### config.mk
export PLATFORM = asap7
export DESIGN_NAME = rvfpm_issue_ctrl_flat
export DESIGN_NICKNAME = d
export VERILOG_FILES = /design/src/rtl/rvfpm_issue_pkg.sv /design/src/rtl/rvfpm_issue_if.sv /design/src/rtl/rvfpm_id_match.sv /design/src/rtl/rvfpm_issue_ctrl.sv /design/src/flat_wrapper.sv
export SDC_FILE = /design/constraint.sdc
export NUM_CORES = 1
export LEC_CHECK = 0
export BUFFER_PORTS_ARGS = -buffer_cell BUFx2_ASAP7_75t_R
export CORE_AREA = 0.8 0.8 20.8 21
export CORNER = BC
export CTS_CLUSTER_DIAMETER = 30
export DETAILED_ROUTE_END_ITERATION = 10
export DIE_AREA = 0 0 21.6 21.8
export SLEW_MARGIN = 30
export SYNTH_ARGS = -nofsm -noshare
export SYNTH_HDL_FRONTEND = slang
export SYNTH_SLANG_ARGS = --single-unit
export TNS_END_PERCENT = 20
### constraint.sdc
# times in ps, capacitances in fF
create_clock -name ck -period 870 [get_ports ck]
set_input_delay 43.5 -clock ck [delete_from_list [all_inputs] [get_ports ck]]
set_output_delay 43.5 -clock ck [all_outputs]
set_load 1 [all_outputs]
### src/rtl/rvfpm_issue_pkg.sv
// Shared types for the rvfpm issue controller: per-entry lifecycle state and
// the default-width entry record.
package rvfpm_issue_pkg;

    localparam int X_ID_WIDTH_DEF = 4;
    localparam int PAYLOAD_W_DEF  = 32;

    typedef enum logic [1:0] {
        EMPTY     = 2'd0,
        SPEC      = 2'd1,
        COMMITTED = 2'd2,
        KILLED    = 2'd3
    } entry_state_e;

    typedef struct packed {
        entry_state_e                 state;
        logic [X_ID_WIDTH_DEF-1:0]    id;
        logic [PAYLOAD_W_DEF-1:0]     payload;
    } entry_t;

endpackage

### src/rtl/rvfpm_issue_if.sv
// Issue / commit / dispatch bundle between the core, the issue controller and
// the rvfpm pipeline, plus the occupancy status outputs.
interface rvfpm_issue_if #(
    parameter int X_ID_WIDTH  = 4,
    parameter int QUEUE_DEPTH = 4,
    parameter int PAYLOAD_W   = 32
);
    localparam int CNT_W = $clog2(QUEUE_DEPTH) + 1;

    logic                  issue_valid;
    logic                  issue_ready;
    logic [X_ID_WIDTH-1:0] issue_id;
    logic [PAYLOAD_W-1:0]  issue_payload;
    logic                  commit_valid;
    logic [X_ID_WIDTH-1:0] commit_id;
    logic                  commit_kill;
    logic                  disp_valid;
    logic                  disp_ready;
    logic [X_ID_WIDTH-1:0] disp_id;
    logic [PAYLOAD_W-1:0]  disp_payload;
    logic                  flush;
    logic                  commit_miss;
    logic [CNT_W-1:0]      count;
    logic [CNT_W-1:0]      spec_count;

    modport slave (
        input  issue_valid, issue_id, issue_payload,
        input  commit_valid, commit_id, commit_kill,
        input  disp_ready, flush,
        output issue_ready, disp_valid, disp_id, disp_payload,
        output commit_miss, count, spec_count
    );

    modport master (
        output issue_valid, issue_id, issue_payload,
        output commit_valid, commit_id, commit_kill,
        output disp_ready, flush,
        input  issue_ready, disp_valid, disp_id, disp_payload,
        input  commit_miss, count, spec_count
    );

endinterface

### src/rtl/rvfpm_id_match.sv
// Oldest-first search for a SPEC entry whose ID equals key, scanning the
// circular queue starting at head and wrapping modulo the depth.
module rvfpm_id_match #(
    parameter int N     = 4,
    parameter int ID_W  = 4,
    parameter int PTR_W = $clog2(N)
) (
    input  logic [N-1:0]           spec_vec,
    input  logic [N-1:0][ID_W-1:0] ids,
    input  logic [PTR_W-1:0]       head,
    input  logic [ID_W-1:0]        key,
    output logic                   hit,
    output logic [PTR_W-1:0]       idx
);

    logic [PTR_W-1:0] slot;

    // Wrap-aware priority encoder: first match at offset k from head wins.
    always_comb begin
        hit  = 1'b0;
        idx  = head;
        slot = head;
        for (int k = 0; k < N; k++) begin
            slot = head + PTR_W'(k);
            if (!hit && spec_vec[slot] && (ids[slot] == key)) begin
                hit = 1'b1;
                idx = slot;
            end else begin
                hit = hit;
            end
        end
    end

endmodule

### src/rtl/rvfpm_issue_ctrl.sv
// In-order issue buffer: holds speculative FP instructions until resolved,
// dispatches committed ones from the head and silently drops killed ones.
module rvfpm_issue_ctrl
    import rvfpm_issue_pkg::*;
#(
    parameter int X_ID_WIDTH  = 4,
    parameter int QUEUE_DEPTH = 4,
    parameter int PAYLOAD_W   = 32
) (
    input  logic ck,
    input  logic rst,
    rvfpm_issue_if.slave bus
);

    localparam int PTR_W = $clog2(QUEUE_DEPTH);
    localparam int CNT_W = PTR_W + 1;

    entry_state_e          state_q   [QUEUE_DEPTH];
    entry_state_e          state_d   [QUEUE_DEPTH];
    logic [X_ID_WIDTH-1:0] id_q      [QUEUE_DEPTH];
    logic [X_ID_WIDTH-1:0] id_d      [QUEUE_DEPTH];
    logic [PAYLOAD_W-1:0]  payload_q [QUEUE_DEPTH];
    logic [PAYLOAD_W-1:0]  payload_d [QUEUE_DEPTH];
    logic [PTR_W-1:0]      head_q, head_d, tail_q, tail_d;
    logic [CNT_W-1:0]      count_q, count_d, spec_q, spec_d;
    logic                  miss_q, miss_d;

    logic [QUEUE_DEPTH-1:0]                 spec_vec_s;
    logic [QUEUE_DEPTH-1:0][X_ID_WIDTH-1:0] ids_s;
    logic                                   hit_s;
    logic [PTR_W-1:0]                       hit_idx_s;
    logic                                   issue_ready_s, issue_fire_s, pop_s;
    logic                                   new_match_s, spec_inc_s, spec_dec_s;
    entry_state_e                           head_state_s, resolve_state_s;

    // Flatten queue state for the matcher.
    always_comb begin
        spec_vec_s = '0;
        ids_s      = '0;
        for (int i = 0; i < QUEUE_DEPTH; i++) begin
            spec_vec_s[i] = (state_q[i] == SPEC);
            ids_s[i]      = id_q[i];
        end
    end

    rvfpm_id_match #(
        .N    (QUEUE_DEPTH),
        .ID_W (X_ID_WIDTH),
        .PTR_W(PTR_W)
    ) u_match (
        .spec_vec(spec_vec_s),
        .ids     (ids_s),
        .head    (head_q),
        .key     (bus.commit_id),
        .hit     (hit_s),
        .idx     (hit_idx_s)
    );

    assign head_state_s  = state_q[head_q];
    assign issue_ready_s = (count_q < CNT_W'(QUEUE_DEPTH));

    // Next-state: resolve, pop head, write tail; flush overrides everything.
    always_comb begin
        state_d   = state_q;
        id_d      = id_q;
        payload_d = payload_q;
        head_d    = head_q;
        tail_d    = tail_q;
        count_d   = count_q;
        spec_d    = spec_q;
        miss_d    = 1'b0;

        issue_fire_s    = bus.issue_valid && issue_ready_s;
        pop_s           = (head_state_s == KILLED) ||
                          ((head_state_s == COMMITTED) && bus.disp_ready);
        resolve_state_s = bus.commit_kill ? KILLED : COMMITTED;
        // A same-cycle issue only catches the commit if nothing older matched.
        new_match_s     = bus.commit_valid && !hit_s && issue_fire_s &&
                          (bus.commit_id == bus.issue_id);
        spec_inc_s      = issue_fire_s && !new_match_s;
        spec_dec_s      = bus.commit_valid && hit_s;

        if (bus.flush) begin
            for (int i = 0; i < QUEUE_DEPTH; i++) begin
                state_d[i] = EMPTY;
            end
            head_d  = '0;
            tail_d  = '0;
            count_d = '0;
            spec_d  = '0;
        end else begin
            if (spec_dec_s) begin
                state_d[hit_idx_s] = resolve_state_s;
            end else begin
                state_d[hit_idx_s] = state_d[hit_idx_s];
            end
            if (pop_s) begin
                state_d[head_q] = EMPTY;
                head_d          = head_q + PTR_W'(1);
            end else begin
                head_d = head_q;
            end
            if (issue_fire_s) begin
                state_d[tail_q]   = new_match_s ? resolve_state_s : SPEC;
                id_d[tail_q]      = bus.issue_id;
                payload_d[tail_q] = bus.issue_payload;
                tail_d            = tail_q + PTR_W'(1);
            end else begin
                tail_d = tail_q;
            end
            case ({issue_fire_s, pop_s})
                2'b10:   count_d = count_q + CNT_W'(1);
                2'b01:   count_d = count_q - CNT_W'(1);
                default: count_d = count_q;
            endcase
            case ({spec_inc_s, spec_dec_s})
                2'b10:   spec_d = spec_q + CNT_W'(1);
                2'b01:   spec_d = spec_q - CNT_W'(1);
                default: spec_d = spec_q;
            endcase
            miss_d = bus.commit_valid && !hit_s && !new_match_s;
        end
    end

    // Queue state registers with asynchronous reset.
    always_ff @(posedge ck or posedge rst) begin
        if (rst) begin
            for (int i = 0; i < QUEUE_DEPTH; i++) begin
                state_q[i]   <= EMPTY;
                id_q[i]      <= '0;
                payload_q[i] <= '0;
            end
            head_q  <= '0;
            tail_q  <= '0;
            count_q <= '0;
            spec_q  <= '0;
            miss_q  <= 1'b0;
        end else begin
            state_q   <= state_d;
            id_q      <= id_d;
            payload_q <= payload_d;
            head_q    <= head_d;
            tail_q    <= tail_d;
            count_q   <= count_d;
            spec_q    <= spec_d;
            miss_q    <= miss_d;
        end
    end

    assign bus.issue_ready  = issue_ready_s;
    assign bus.disp_valid   = (head_state_s == COMMITTED);
    assign bus.disp_id      = id_q[head_q];
    assign bus.disp_payload = payload_q[head_q];
    assign bus.commit_miss  = miss_q;
    assign bus.count        = count_q;
    assign bus.spec_count   = spec_q;

endmodule

### src/flat_wrapper.sv
// flat-port wrapper written by rule: the top's interface ports become plain ports
module rvfpm_issue_ctrl_flat import rvfpm_issue_pkg::*;
#(
    parameter int X_ID_WIDTH  = 4,
    parameter int QUEUE_DEPTH = 4,
    parameter int PAYLOAD_W   = 32
)
  (ck, rst, bus_issue_valid, bus_issue_id, bus_issue_payload, bus_commit_valid, bus_commit_id, bus_commit_kill, bus_disp_ready, bus_flush, bus_issue_ready, bus_disp_valid, bus_disp_id, bus_disp_payload, bus_commit_miss, bus_count, bus_spec_count);
  rvfpm_issue_if #(.X_ID_WIDTH(X_ID_WIDTH), .QUEUE_DEPTH(QUEUE_DEPTH), .PAYLOAD_W(PAYLOAD_W)) bus_i ();
  input  logic ck;
  input  logic rst;
  input wire logic [$bits(bus_i.issue_valid)-1:0] bus_issue_valid;
  input wire logic [$bits(bus_i.issue_id)-1:0] bus_issue_id;
  input wire logic [$bits(bus_i.issue_payload)-1:0] bus_issue_payload;
  input wire logic [$bits(bus_i.commit_valid)-1:0] bus_commit_valid;
  input wire logic [$bits(bus_i.commit_id)-1:0] bus_commit_id;
  input wire logic [$bits(bus_i.commit_kill)-1:0] bus_commit_kill;
  input wire logic [$bits(bus_i.disp_ready)-1:0] bus_disp_ready;
  input wire logic [$bits(bus_i.flush)-1:0] bus_flush;
  output wire logic [$bits(bus_i.issue_ready)-1:0] bus_issue_ready;
  output wire logic [$bits(bus_i.disp_valid)-1:0] bus_disp_valid;
  output wire logic [$bits(bus_i.disp_id)-1:0] bus_disp_id;
  output wire logic [$bits(bus_i.disp_payload)-1:0] bus_disp_payload;
  output wire logic [$bits(bus_i.commit_miss)-1:0] bus_commit_miss;
  output wire logic [$bits(bus_i.count)-1:0] bus_count;
  output wire logic [$bits(bus_i.spec_count)-1:0] bus_spec_count;
  assign bus_i.issue_valid = bus_issue_valid;
  assign bus_i.issue_id = bus_issue_id;
  assign bus_i.issue_payload = bus_issue_payload;
  assign bus_i.commit_valid = bus_commit_valid;
  assign bus_i.commit_id = bus_commit_id;
  assign bus_i.commit_kill = bus_commit_kill;
  assign bus_i.disp_ready = bus_disp_ready;
  assign bus_i.flush = bus_flush;
  assign bus_issue_ready = bus_i.issue_ready;
  assign bus_disp_valid = bus_i.disp_valid;
  assign bus_disp_id = bus_i.disp_id;
  assign bus_disp_payload = bus_i.disp_payload;
  assign bus_commit_miss = bus_i.commit_miss;
  assign bus_count = bus_i.count;
  assign bus_spec_count = bus_i.spec_count;
  rvfpm_issue_ctrl #(.X_ID_WIDTH(X_ID_WIDTH), .QUEUE_DEPTH(QUEUE_DEPTH), .PAYLOAD_W(PAYLOAD_W)) u_core (.ck(ck), .rst(rst), .bus(bus_i));
endmodule
* After elaboration in Yosys (flattened, before gate mapping) *
Cells that the tools add are included.
W data, S select, Z words.

storage, ports and cells
  register bits = 163
  word-level logic and storage cells = 153
  input port bits = 47

cells by class
  bitwise logic cells = 6
  add/subtract/negate cells = 8
  muxes and demuxes = 67
  eq/ne operators = 15
  reductions and logical operators = 29
  $lt $le $gt $ge = 11

operators by type and width
  operator              count
  $bwmux W128           1
  $mux W32              3
  $bmux W32 S2          1
  $demux W32 S2         1
  $mux W8               6
  $bmux W4 S2           5
  $mux W2               15
  $mux W4               7
  $bwmux W8             3
  $eq A4 B4 Y1          5
  $logic_and A1 B1 Y1   18
  $bwmux W16            1
  $demux W2 S2          3
  $eq A2 B1 Y1 const B  6
  $lt A2 B3 Y1 const B  4
  $pmux W3 S2           2
  $mux W1               10
  $ge A3 B3 Y1 const B  3
  $lt A3 B1 Y1 const B  3
  $not A2 Y3            3
  $and A8 B8 Y8         1
  $bmux W1 S2           4
  $bmux W2 S2           2
  $demux W4 S2          1
  14 further kinds      28

* Longest topological paths before layout *
Gate-level depths: netlist of run 1.

  depth in word-level cells = 31
  depth in mapped cells = 14
  mapped depth without buffers = 12

* Cells and area by module *
Synthesis of run 1 repeated with hierarchy kept, for this count alone.

unflattened totals
  cell total of the unflattened synthesis = 1030
  area, all modules = 142.797 sq um

modules (own cells, without submodules)
  module            cells an instance  times used  sequential area each (sq um)  area an instance (sq um)
  rvfpm_issue_ctrl  891                1           61.790                        128.319
  rvfpm_id_match    139                1           0.000                         14.478

* Least setup slack after synthesis of run 1 *
OpenSTA, ideal clock, no wires.

  path type = reg-to-reg
  start point = register u_core.head_q[0]
  end point = register u_core.spec_q[1], in the netlist u_core.bus.spec_count[1]
  arrival time = 311.7 ps
  setup slack = 543.1 ps
  clock period less this slack = 326.9 ps
  path buffers = 2
  cell stages (with the launch flop) = 13
  cell sequence = DFFASRHQNx1 BUFx6f BUFx6f OA211x2 AOI21x1 XNOR2x2 AND5x1 OR4x2 AND3x1 FAx1 AND3x1 AO221x1 AOI21x1

on the way
  word-level cells in the longest chain between the ends = 26

RTL lines
  item                                                 RTL line                 RTL
  start: declaration                                   rvfpm_issue_ctrl.sv:24   logic [PTR_W-1:0] head_q, head_d, tail_q, tail_d;
  start signal: assignment                             rvfpm_issue_ctrl.sv:133  head_q <= '0;
  start signal: assignment                             rvfpm_issue_ctrl.sv:142  head_q <= head_d;
  $bmux W4 S2                                          rvfpm_id_match.sv:25     if (!hit && spec_vec[slot] && (ids[slot] == key)) begin
  $mux W4 (not written as such)                        rvfpm_id_match.sv:25
  $eq A4 B4 Y1                                         rvfpm_id_match.sv:25
  $logic_and A1 B1 Y1                                  rvfpm_id_match.sv:25
  $mux W1                                              rvfpm_id_match.sv:25
  $logic_not A1 Y1                                     rvfpm_id_match.sv:25
  $logic_and A1 B1 Y1 (2 in series)                    rvfpm_id_match.sv:25
  $mux W1                                              rvfpm_id_match.sv:25
  [... 7 more ...]                                     --
  $mux W1 (*)                                          rvfpm_id_match.sv:25
  $logic_not A1 Y1                                     rvfpm_issue_ctrl.sv:78   new_match_s = bus.commit_valid && !hit_s && issue_fire_s &&
  $logic_and A1 B1 Y1 (3 in series)                    rvfpm_issue_ctrl.sv:78
  $logic_not A1 Y1                                     rvfpm_issue_ctrl.sv:80   spec_inc_s = issue_fire_s && !new_match_s;
  $logic_and A1 B1 Y1                                  rvfpm_issue_ctrl.sv:80
  $eq A2 B1 Y1 / $eq A2 B2 Y1 (equally long branches)  rvfpm_issue_ctrl.sv:116  case ({spec_inc_s, spec_dec_s})
  $pmux W3 S2                                          rvfpm_issue_ctrl.sv:116
  $mux W3                                              rvfpm_issue_ctrl.sv:83   if (bus.flush) begin
  end signal: assignment                               rvfpm_issue_ctrl.sv:145  spec_q <= spec_d;
  end: declaration                                     rvfpm_issue_ctrl.sv:25   logic [CNT_W-1:0] count_q, count_d, spec_q, spec_d;

Mark *: on every way between the ends. The rest lies on a longest branch, timed or not. The select of a mux whose other input is x is not followed.
A chain may end at the register's enable or synchronous reset.

* Worst setup path after layout of run 1 *
  start point = register u_core.head_q[1]
  end point = register u_core.spec_q[1], in the netlist u_core.bus.spec_count[1]

The elaborated chain is that of the path after synthesis.

==> results of run 1 <==
==> layer usage <==
layer,vias up,global-route usage (%)
M2,5613,19.5
M4,69,1.64
M5,0,1.51
M3,437,15.7
M7,-,0
M6,0,0
M1,3718,-
==> final timing paths <==
| kind | startpoint | end | slack, ps | cells past startpoint |
|---|---|---|---|---|
| hold / removal | bus_issue_id[3] | u_core.id_q[7] | 5 | 2 |
| setup reg to reg | u_core.head_q[1] | u_core.bus.spec_count[1] | 432 | 12 |
| hold reg to reg | u_core.payload_q[81] | u_core.payload_q[81] | 48 | 2 |
| min in group asynchronous | rst | u_core.payload_q[77] | 9 | 3 |
| max in group asynchronous | rst | u_core.payload_q[96] | 673 | 6 |
| setup / recovery | u_core.head_q[1] | u_core.bus.spec_count[1] | 432 | 12 |
==> repair_timing <==
item                      4_1_cts  5_1_grt
resized for setup               0        0
hold endpoints to repair      118        3
hold buffers                   34        1
==> stage by stage <==
step           cells  cell area [um2]  util [%]  hold WS [ps]  total power (uW)
2_1_floorplan   1169              149         -          46.4               734
3_3_place_gp    1340              155      38.9          47.4               780
3_5_place_dp    1346              156      39.2          47.3               783
4_1_cts         1411              164      41.1         0.908              1050
5_1_grt         1412              164      41.1          1.23              1080
6_report        1412              164      41.1          4.67              1040
==> power groups by stage <==
stage	combinational, uW	sequential (uW)	clock (uW)
floorplan	286	448	0
global placement	331	450	0
detailed placement	333	450	0
CTS	339	444	266
global route	356	449	275
finish	337	444	262
==> synth_stat cells (all sizes together) <==
cell type  number
NAND3           5
AOI221          2
NOR3            2
OR4            10
OR2            71
AND5            5
OAI21          43
AO211           3
AO22            1
XOR2            5
XNOR2          19
AND2           25
AO221           5
DFFASRHQN     163
NOR2           14
OAI22           3
OA21          150
AND4            7
AOI22           4
AND3            8
OR5             5
OA211          49
OR3            21
AOI211          2
INV            71
AOI21           9
FA              2
TIEHI           1
BUF            75
AO31            3
NAND2         163
AO21           59
OA22            2
==> final cells by class <==
| type | count | area, um2 | area share, % |
|---|---|---|---|
| clock inverter | 6 | 0.496 | 0.302 |
| tap | 148 | 4.32 | 2.63 |
| sequential | 163 | 61.8 | 37.6 |
| multi-input combinational | 697 | 71.4 | 43.5 |
| clock buffer | 25 | 4.74 | 2.89 |
| timing repair buffer | 139 | 11.2 | 6.82 |
| inverter | 71 | 3.15 | 1.92 |
| tie | 163 | 7.13 | 4.34 |
==> state kept, by name (all words and copies together), names as in the netlist <==
| name | count |
|---|---|
| u_core.tail_q | 2 |
| u_core.bus.commit_miss | 1 |
| u_core.state_q | 8 |
| u_core.bus.count | 3 |
| u_core.head_q | 2 |
| u_core.id_q | 16 |
| u_core.payload_q | 128 |
| u_core.bus.spec_count | 3 |
==> kinds of logic (layout without fill, tap and decap cells) <==
| group | after synthesis | after routing |
|---|---|---|
| simple gates | 336 | 336 |
| xor+xnor | 24 | 24 |
| buf+inv | 146 | 241 |
| other cells | 1 | 163 |
| fa+ha+maj | 2 | 2 |
| compound gates | 335 | 335 |
| flops | 163 | 163 |
==> worst max-delay path, cell delays in order (launching register included) <==
cell,delay [ps]
DFFASRHQNx1,43
INVx1,52
BUFx3,51
OA211x2,44
AO21x2,22
XNOR2x1,16
AND5x1,33
OR4x2,45
AND3x1,20
FAx1,40
AND3x1,18
AO221x1,21
AOI21x1,9
==> qor.yml, run 1 <==
timing:
  final_max_slew_viol_count: 0
  max_slew_margin_pct: 33.9
  finalSetupTns_ps: 0
  final-hold-violation-count: 0
  setup_ws_ps: 432
  grt_setup_unrepaired: "no"
  worst_slew_pin_slew_ps: 212
  period_needed_ps: 438
  finClkSkew_ps: 4.06
  post-route-period-util_pct: 50.4
  setup_viol: 0
  clock.fmax_mhz: 2280
yosys:
  synthAdderAreaFrac_pct: 0.287
  syn_avg_cell_area_um2: 0.141
  synth_simple_gate_area_share_pct: 21.4
  synth_xor_area_share_pct: 2.74
  synth_area_um2: 142
  synth_top_area_cell: "DFFASRHQNx1"
  ys_seq_elements: 163
  synth_compound_area_share_pct: 25.8
  synthCells: 1007
  yosysSeqAreaShare_pct: 43.5
  synth_top_cell_area_share_pct: 43.5
  synth_comb_area_leader: "compound AO/OA/AOI/OAI gates"
  yosys_warnings: 1
  synthDistinctLibCells: 38
  synth_area_leaders: "DFFASRHQNx1 (44%), OA21x2 (11%), NAND2x1 (10%)"
drt:
  num_vias: 9837
  m3_length_um: 1480
  wirelength_um: 2990
  drt_pass1_iterations: 4
  first_iter_violations: 283
  wl_m2_um: 1260
  highest-signal-layer: "M5"
  avgViaCountPerCell: 6.97
  ant_nets: 0
  drc: 0
  routedWlPerCell_um: 2.12
  dr_wl_m4_um: 198
layout:
  n_antenna_cell: 0
  final_nets: 1301
  nFillCells: 2022
  layout_common_cells: "NAND2x1 (163), DFFASRHQNx1 (163), TIEHIx1 (163)"
  synthToLayoutAreaGrowth_pct: 15.6
  final_layout_size_suffix_gt1_share_pct: 39.8
setup_path:
  cp_max_fo: 37
  arrival_ps: 487
  crit_type: "reg2reg"
  endpoint_kind: "flip-flop"
  critPathLaunchType: "flip-flop"
  required_ps: 919
clock_tree:
  clockBufferDepth: 2
  clk_pin_slew_ps: 12
  cts_setup_buffers: 0
  root_buffer: "BUFx4"
  insertion_delay_ps: 63
  clkSinkCount: 163
  numCtsBuffers: 17
  cts_tree: "done"
  h-tree-depth: 4
grt:
  grt_pass1_wl_um: 4790
  gr-total-overflow: 0
  track_usage_pct: 7.84
  grt_max_degree: 147
  first_global_vias: 9163
flow_run:
  drv_cap: 0
power_and_ir_drop:
  p_clk_share_pct: 25.1
  seq_power_share_pct: 42.6
  netSwitchingPower_uw: 310
  p_per_area_nw_per_um2: 6350
  switching_share_pct: 29.7
  internal_power_uw: 733
  vdd.ir_drop.worst_mv: 1.62
  p_leak_uw: 0.0907
  pwr-share-comb_pct: 32.3
placed_design:
  io_buffers: 91
  place_hpwl_um: 1930
  dp_slack_ps: 440
  place_congestion: 0.523
run_status:
  status: "completed"
floorplan:
  dieHeight_um: 21.8
  core_um2: 399
  initial_core_util_pct: 35.6
  fp-row-count: 74
  ios: 92
  die_w_um: 21.6
  dieArea_um2: 471
hold_path:
  worstHoldPathType: "in2reg"
No activity file was read; power rests on OpenSTA's default activity.
==> run 2: changes to the inputs <==
==> constraint.sdc (replaced) <==
# times in ps, capacitances in fF
create_clock -name ck -period 360 [get_ports ck]
set_input_delay 18 -clock ck [delete_from_list [all_inputs] [get_ports ck]]
set_output_delay 18 -clock ck [all_outputs]
set_load 1 [all_outputs]
==> qor.yml, run 2 (synthesized netlist as in run 1, its figures left out) <==
layout:
  largest_reg_flops: 128  # unchanged
  finalInstanceArea_um2: 175  # +6.3%
  synthToLayoutAreaGrowth_pct: 22.9
  final_nets: 1440  # +11%
  n_antenna_cell: 0  # unchanged
  regMostFlops: "u_core.payload_q"
  top_regs: "u_core.payload_q: 128 flops, u_core.id_q: 16 flops, u_core.state_q: 8 flops"
  final_common_cell: "BUFx2"
  final_layout_size_suffix_gt1_share_pct: 45.8  # +6.0 points
  layout_common_cells: "BUFx2 (249), NAND2x1 (163), DFFASRHQNx1 (163), TIEHIx1 (163), OA21x2 (150)"
timing:
  grt_setup_unrepaired: "no"
  finalSetupTns_ps: 0  # unchanged
  setup_ws_ps: 7.64  # -424 ps
  finClkSkew_ps: 4.59  # +0.532 ps
  final_max_slew_viol_count: 0  # unchanged
  worst_slew_pin_slew_ps: 180  # -31.6 ps
  max_slew_margin_pct: 43.8  # +9.9 points
  setup_viol: 0  # unchanged
  period_needed_ps: 352  # -85.8 ps
  fin_hold_ws_ps: 6.70  # +2.03 ps
  clock.fmax_mhz: 2840  # +24%
  final-hold-violation-count: 0  # unchanged
  post-route-period-util_pct: 97.9  # +48 points
clock_tree:
  insertion_delay_ps: 65  # +2 ps
  clockBufferDepth: 2  # unchanged
  h-tree-depth: 4  # unchanged
  clkSinkCount: 163  # unchanged
  clk_pin_slew_ps: 13  # about the same
  root_buffer: "BUFx4"
  numCtsBuffers: 17  # unchanged
  cts_tree: "done"
power_and_ir_drop:
  pwr-share-comb_pct: 34.3  # +2.0 points
  switching_share_pct: 30.9  # +1.1 points
  vdd.ir_drop.worst_mv: 4.79  # +200%
  p_per_area_nw_per_um2: 14800  # +130%
  seq_power_share_pct: 41.4  # -1.2 points
  p_leak_uw: 0.0979  # +7.9%
  internal_power_uw: 1790  # +140%
  netSwitchingPower_uw: 799  # +160%
  p_clk_share_pct: 24.2  # -0.9 points
floorplan:
  dieHeight_um: 21.8  # unchanged
  core_um2: 399  # unchanged
  fp-row-count: 74  # unchanged
  dieArea_um2: 471  # unchanged
  die_w_um: 21.6  # unchanged
  initial_core_util_pct: 35.6  # unchanged
  ios: 92  # unchanged
drt:
  drc: 0  # unchanged
  wirelength_um: 3110  # +3.9%
  dr_wl_m4_um: 225  # +14%
  m3_length_um: 1530  # +3.4%
  avgViaCountPerCell: 6.84  # -1.9%
  ant_nets: 0  # unchanged
  num_vias: 10611  # +7.9%
  routedWlPerCell_um: 2.00  # -5.4%
  drt_pass1_iterations: 4  # unchanged
  highest-signal-layer: "M5"
  wl_m2_um: 1300  # +3.2%
  first_iter_violations: 170  # -40%
placed_design:
  io_buffers: 91  # unchanged
  place_hpwl_um: 1980  # +2.5%
  placedInstanceArea_um2: 157  # +0.63%
  place_congestion: 0.538  # +2.9%
  dp_slack_ps: 14.7  # -425 ps
flow_run:
  drv_cap: 0  # unchanged
setup_path:
  endpoint_kind: "flip-flop"
  critPathLaunchType: "flip-flop"
  path_buf_inv: 1  # -1
  path_cells: "BUFx6f -> AND2x2 -> AO21x1 -> OR3x1 -> AND4x1 -> AND3x1 -> OR4x2 -> AND3x1 -> FAx1 -> AND3x1 -> AO221x1 -> AOI21x1"
  cpLargestDelayFamily: "simple AND/OR/NAND/NOR gates"
  slowest_stage: "DFFASRHQNx1"
  required_ps: 409  # -509 ps
  cp-startpoint: "u_core.head_q[0]"
  r2r_start: "u_core.head_q[0]"
  max_stage_delay_ps: 49  # -3 ps
  cp_max_fo: 50  # +35%
  arrival_ps: 401  # -85 ps
  cp_common_cell: "AND3x1"
  crit_type: "reg2reg"
grt:
  first_global_vias: 9753  # +6.4%
  grt_pass1_wl_um: 5020  # +4.7%
  gr-total-overflow: 0  # unchanged
  track_usage_pct: 8.20  # +0.36 points
  grt_max_degree: 71  # -52%
run_status:
  status: "completed"
hold_path:
  worstHoldStart: "bus_issue_payload[8]"
  worstHoldPathType: "in2reg"
==> run 2: cell types whose count changed in the layout (fill, tap and decap cells not counted) <==
cell          delta
BUFx10           -2
INVx5            +2
CKINVDCx6p67     +2
BUFx6f           +4
BUFx8            -1
BUFx2          +121
INVx4            +2
BUFx3           +15
BUFx16f          -2
BUFx12           -1
==> run 2: worst paths after layout <==
kind	to	slack, ps	cells after the start
setup / recovery	u_core.bus.spec_count[1]	8	12
hold / removal	u_core.payload_q[72]	7	5
setup reg to reg	u_core.bus.spec_count[1]	8	12
hold reg to reg	u_core.payload_q[73]	48	2
max in group asynchronous	u_core.payload_q[62]	294	6
min in group asynchronous	u_core.payload_q[52]	8	6
==> run 2: per-stage QoR <==
| step | power [uW] | util, % | std cells |
|---|---|---|---|
| 4_1_cts | 2600 | 43.7 | 1551 |
| 5_1_grt | 2680 | 43.7 | 1552 |
| 2_1_floorplan | 1770 | - | 1169 |
| 6_report | 2590 | 43.7 | 1552 |
| 3_5_place_dp | 1900 | 39.4 | 1362 |
| 3_3_place_gp | 1890 | 39.4 | 1362 |
==> run 2: what timing repair did <==
action | in CTS | in global routing
resized for setup | 0 | 1
setup buffers | 0 | 0
setup endpoints to repair | 0 | 1
hold buffers | 157 | 1
endpoints found under the hold margin | 183 | 5
==> run 2: layout make-up <==
class	count	area (um2)
fillers	2092	225
tie cells	163	7.13
flip-flops and latches	163	61.8
repair buffers	278	21.2
multi-input cells	697	71.4
inverters	71	3.15
clock buffers	20	4.01
clock inverters	12	1.57
well taps	148	4.32
==> run 2: metal layers <==
metal / vias up / global-route usage, %
M1: 3996 / -
M2: 6106 / 20.4
M3: 446 / 16.2
M4: 63 / 2.02
M5: 0 / 1.59
M6: 0 / 0
M7: - / 0
==> run 2: power groups by stage <==
stage               registers (uW)  logic, uW  clock network [uW]
floorplan                     1080        691                   0
global placement              1090        806                   0
detailed placement            1090        809                   0
CTS                           1070        890                 637
global route                  1090        935                 656
finish                        1070        889                 628
==> run 2: worst min-delay path: stages <==
cell and delay, ps:
BUFx2 10, BUFx2 12, BUFx2 12, BUFx2 15, OA21x2 17
==> run 3: changes to the inputs <==
--- a/config.mk
+++ b/config.mk
@@ -11,6 +11,7 @@
 export CTS_CLUSTER_DIAMETER = 30
 export DETAILED_ROUTE_END_ITERATION = 10
 export DIE_AREA = 0 0 21.6 21.8
+export GPL_TIMING_DRIVEN = 0
 export SLEW_MARGIN = 30
 export SYNTH_ARGS = -nofsm -noshare
 export SYNTH_HDL_FRONTEND = slang
==> qor.yml, run 3 (synthesized netlist as in run 1, its figures left out) <==
run_status:
  status: "completed"
placed_design:
  io_buffers: 86  # -5.5%
  place_congestion: 0.549  # +1.9%
  place_hpwl_um: 2420  # +23%
layout:
  final_nets: 1485  # +3.1%
  regMostFlops: "u_core.payload_q"
  regArea_um2: 61.8  # unchanged
  largest_reg_flops: 128  # unchanged
  synthToLayoutAreaGrowth_pct: 25.9
  nFillCells: 2130  # +1.8%
  layout_common_cells: "BUFx2 (307), NAND2x1 (163), DFFASRHQNx1 (163), TIEHIx1 (163), OA21x2 (150)"
  multi_input_area_um2: 71.8  # +0.49%
  n_antenna_cell: 0  # unchanged
  top_regs: "u_core.payload_q: 128 flops, u_core.id_q: 16 flops, u_core.state_q: 8 flops"
  final_layout_size_suffix_gt1_share_pct: 47.6  # +1.8 points
  final_common_cell: "BUFx2"
clock_tree:
  clk_pin_slew_ps: 13  # about the same
  root_buffer: "BUFx4"
  insertion_delay_ps: 64  # about the same
  h-tree-depth: 4  # unchanged
  cts_tree: "done"
  numCtsBuffers: 17  # unchanged
  clkSinkCount: 163  # unchanged
  clockBufferDepth: 2  # unchanged
floorplan:
  ios: 92  # unchanged
  die_w_um: 21.6  # unchanged
  dieArea_um2: 471  # unchanged
  fp-row-count: 74  # unchanged
  core_um2: 399  # unchanged
  dieHeight_um: 21.8  # unchanged
  initial_core_util_pct: 35.6  # unchanged
drt:
  dr_wl_m4_um: 240  # +6.7%
  num_vias: 10851  # +2.3%
  routedWlPerCell_um: 2.17  # +8.2%
  drc: 0  # unchanged
  first_iter_violations: 157  # -7.6%
  wl_m2_um: 1430  # +9.5%
  avgViaCountPerCell: 6.79  # -0.62%
  drt_pass1_iterations: 5  # +1
  m3_length_um: 1740  # +14%
  wirelength_um: 3460  # +11%
  ant_nets: 0  # unchanged
setup_path:
  critPathLaunchType: "flip-flop"
  cp_max_fo: 10  # -80%
  crit_type: "reg2reg"
  endpoint_kind: "flip-flop"
  rr_worst_depth: 12  # unchanged
  arrival_ps: 396  # -5 ps
  required_ps: 409  # about the same
grt:
  first_global_vias: 9875  # +1.3%
  gr-total-overflow: 0  # unchanged
  track_usage_pct: 8.97  # +0.77 points
  grt_pass1_wl_um: 5370  # +7.0%
  grt_max_degree: 44  # -38%
timing:
  grt_setup_unrepaired: "no"
  setup_viol: 0  # unchanged
  worst_slew_pin_slew_ps: 82.6  # -97.4 ps
  post-route-period-util_pct: 96.5  # -1.4 points
  final_max_slew_viol_count: 0  # unchanged
  finalSetupTns_ps: 0  # unchanged
  period_needed_ps: 347  # -4.87 ps
  max_slew_margin_pct: 74.2  # +30 points
  clock.fmax_mhz: 2880  # +1.4%
  final-hold-violation-count: 0  # unchanged
  finClkSkew_ps: 6.19  # +1.60 ps
hold_path:
  worstHoldPathType: "in2reg"
  min_path_cells: 4  # -1
power_and_ir_drop:
  fin_total_pwr_uw: 2650  # +2.4%
  p_per_area_nw_per_um2: 14800  # about the same
  vdd.ir_drop.worst_mv: 4.31  # -10%
  p_leak_uw: 0.103  # +5.2%
flow_run:
  drv_cap: 0  # unchanged
-- run 3: changes by cell type in the layout (fill, tap and decap cells not counted), sizes merged --
| cell | previous run | this run |
|---|---|---|
| BUF | 298 | 351 |
| INV | 81 | 75 |
| CKINVDC | 2 | 0 |
-- run 3: critical path: stages, from the launching register on --
cell and delay [ps]:
DFFASRHQNx1 52, BUFx2 28, BUFx2 28, AND2x2 22
AOI22x1 11, AOI22x1 19, AND3x2 22, OR4x2 37
AND3x1 19, FAx1 41, AND3x1 18, AO221x1 21
AOI21x1 9
-- run 3: layout make-up --
| class | instances | area share [%] |
|---|---|---|
| Inverter | 71 | 1.76 |
| Clock inverter | 4 | 0.204 |
| Sequential cell | 163 | 34.6 |
| Buffer | 75 | 3.28 |
| Tie cell | 163 | 3.99 |
| Timing Repair Buffer | 248 | 10.7 |
| Multi-Input combinational cell | 697 | 40.1 |
| Clock buffer | 28 | 2.95 |
| Tap cell | 148 | 2.41 |
-- run 3: path summary, 6_finish.rpt --
path	startpoint	slack [ps]	endpoint
min in group asynchronous	rst	9	u_core.payload_q[110]
max in group asynchronous	rst	290	u_core.state_q[7]
setup reg to reg	u_core.head_q[1]	13	u_core.bus.spec_count[1]
setup / recovery	u_core.head_q[1]	13	u_core.bus.spec_count[1]
hold reg to reg	u_core.payload_q[93]	48	u_core.payload_q[93]
hold / removal	bus_flush	4	u_core.bus.spec_count[1]
-- run 3: per-layer routing --
metal	track usage [%]	vias to the layer above	share of wire, %
M1	-	4087	-
M5	1.42	0	1.5
M3	18.3	497	50
M7	0	-	0
M6	0	0	0
M2	22.2	6198	41
M4	1.83	69	6.9
-- run 3: report_power, final --
| group | total [uW] | internal [uW] | switching (uW) |
|---|---|---|---|
| clock network | 674 | 410 | 264 |
| registers | 1070 | 921 | 154 |
| logic | 904 | 539 | 364 |
-- run 3: what timing repair did --
item,4_1_cts,5_1_grt
gates cloned,0,0
hold buffers,153,1
gates resized for setup,2,12
hold endpoints to repair,182,1
setup endpoints to repair,10,31
setup buffers,0,4
pin swaps,0,3
-- run 3: stage by stage --
| step | std cells | setup WS (ps) | utilization [%] | area, um2 | hold slack, ps |
|---|---|---|---|---|---|
| 2_1_floorplan | 1169 | 33.1 | - | 149 | 22.9 |
| 3_3_place_gp | 1403 | -73.4 | 40.0 | 160 | 38.5 |
| 3_5_place_dp | 1407 | 1.57 | 40.3 | 161 | 32.8 |
| 4_1_cts | 1592 | 0.494 | 44.6 | 178 | 0.970 |
| 5_1_grt | 1597 | 0.0774 | 44.8 | 179 | 2.14 |
| 6_report | 1597 | 12.5 | 44.8 | 179 | 3.74 |
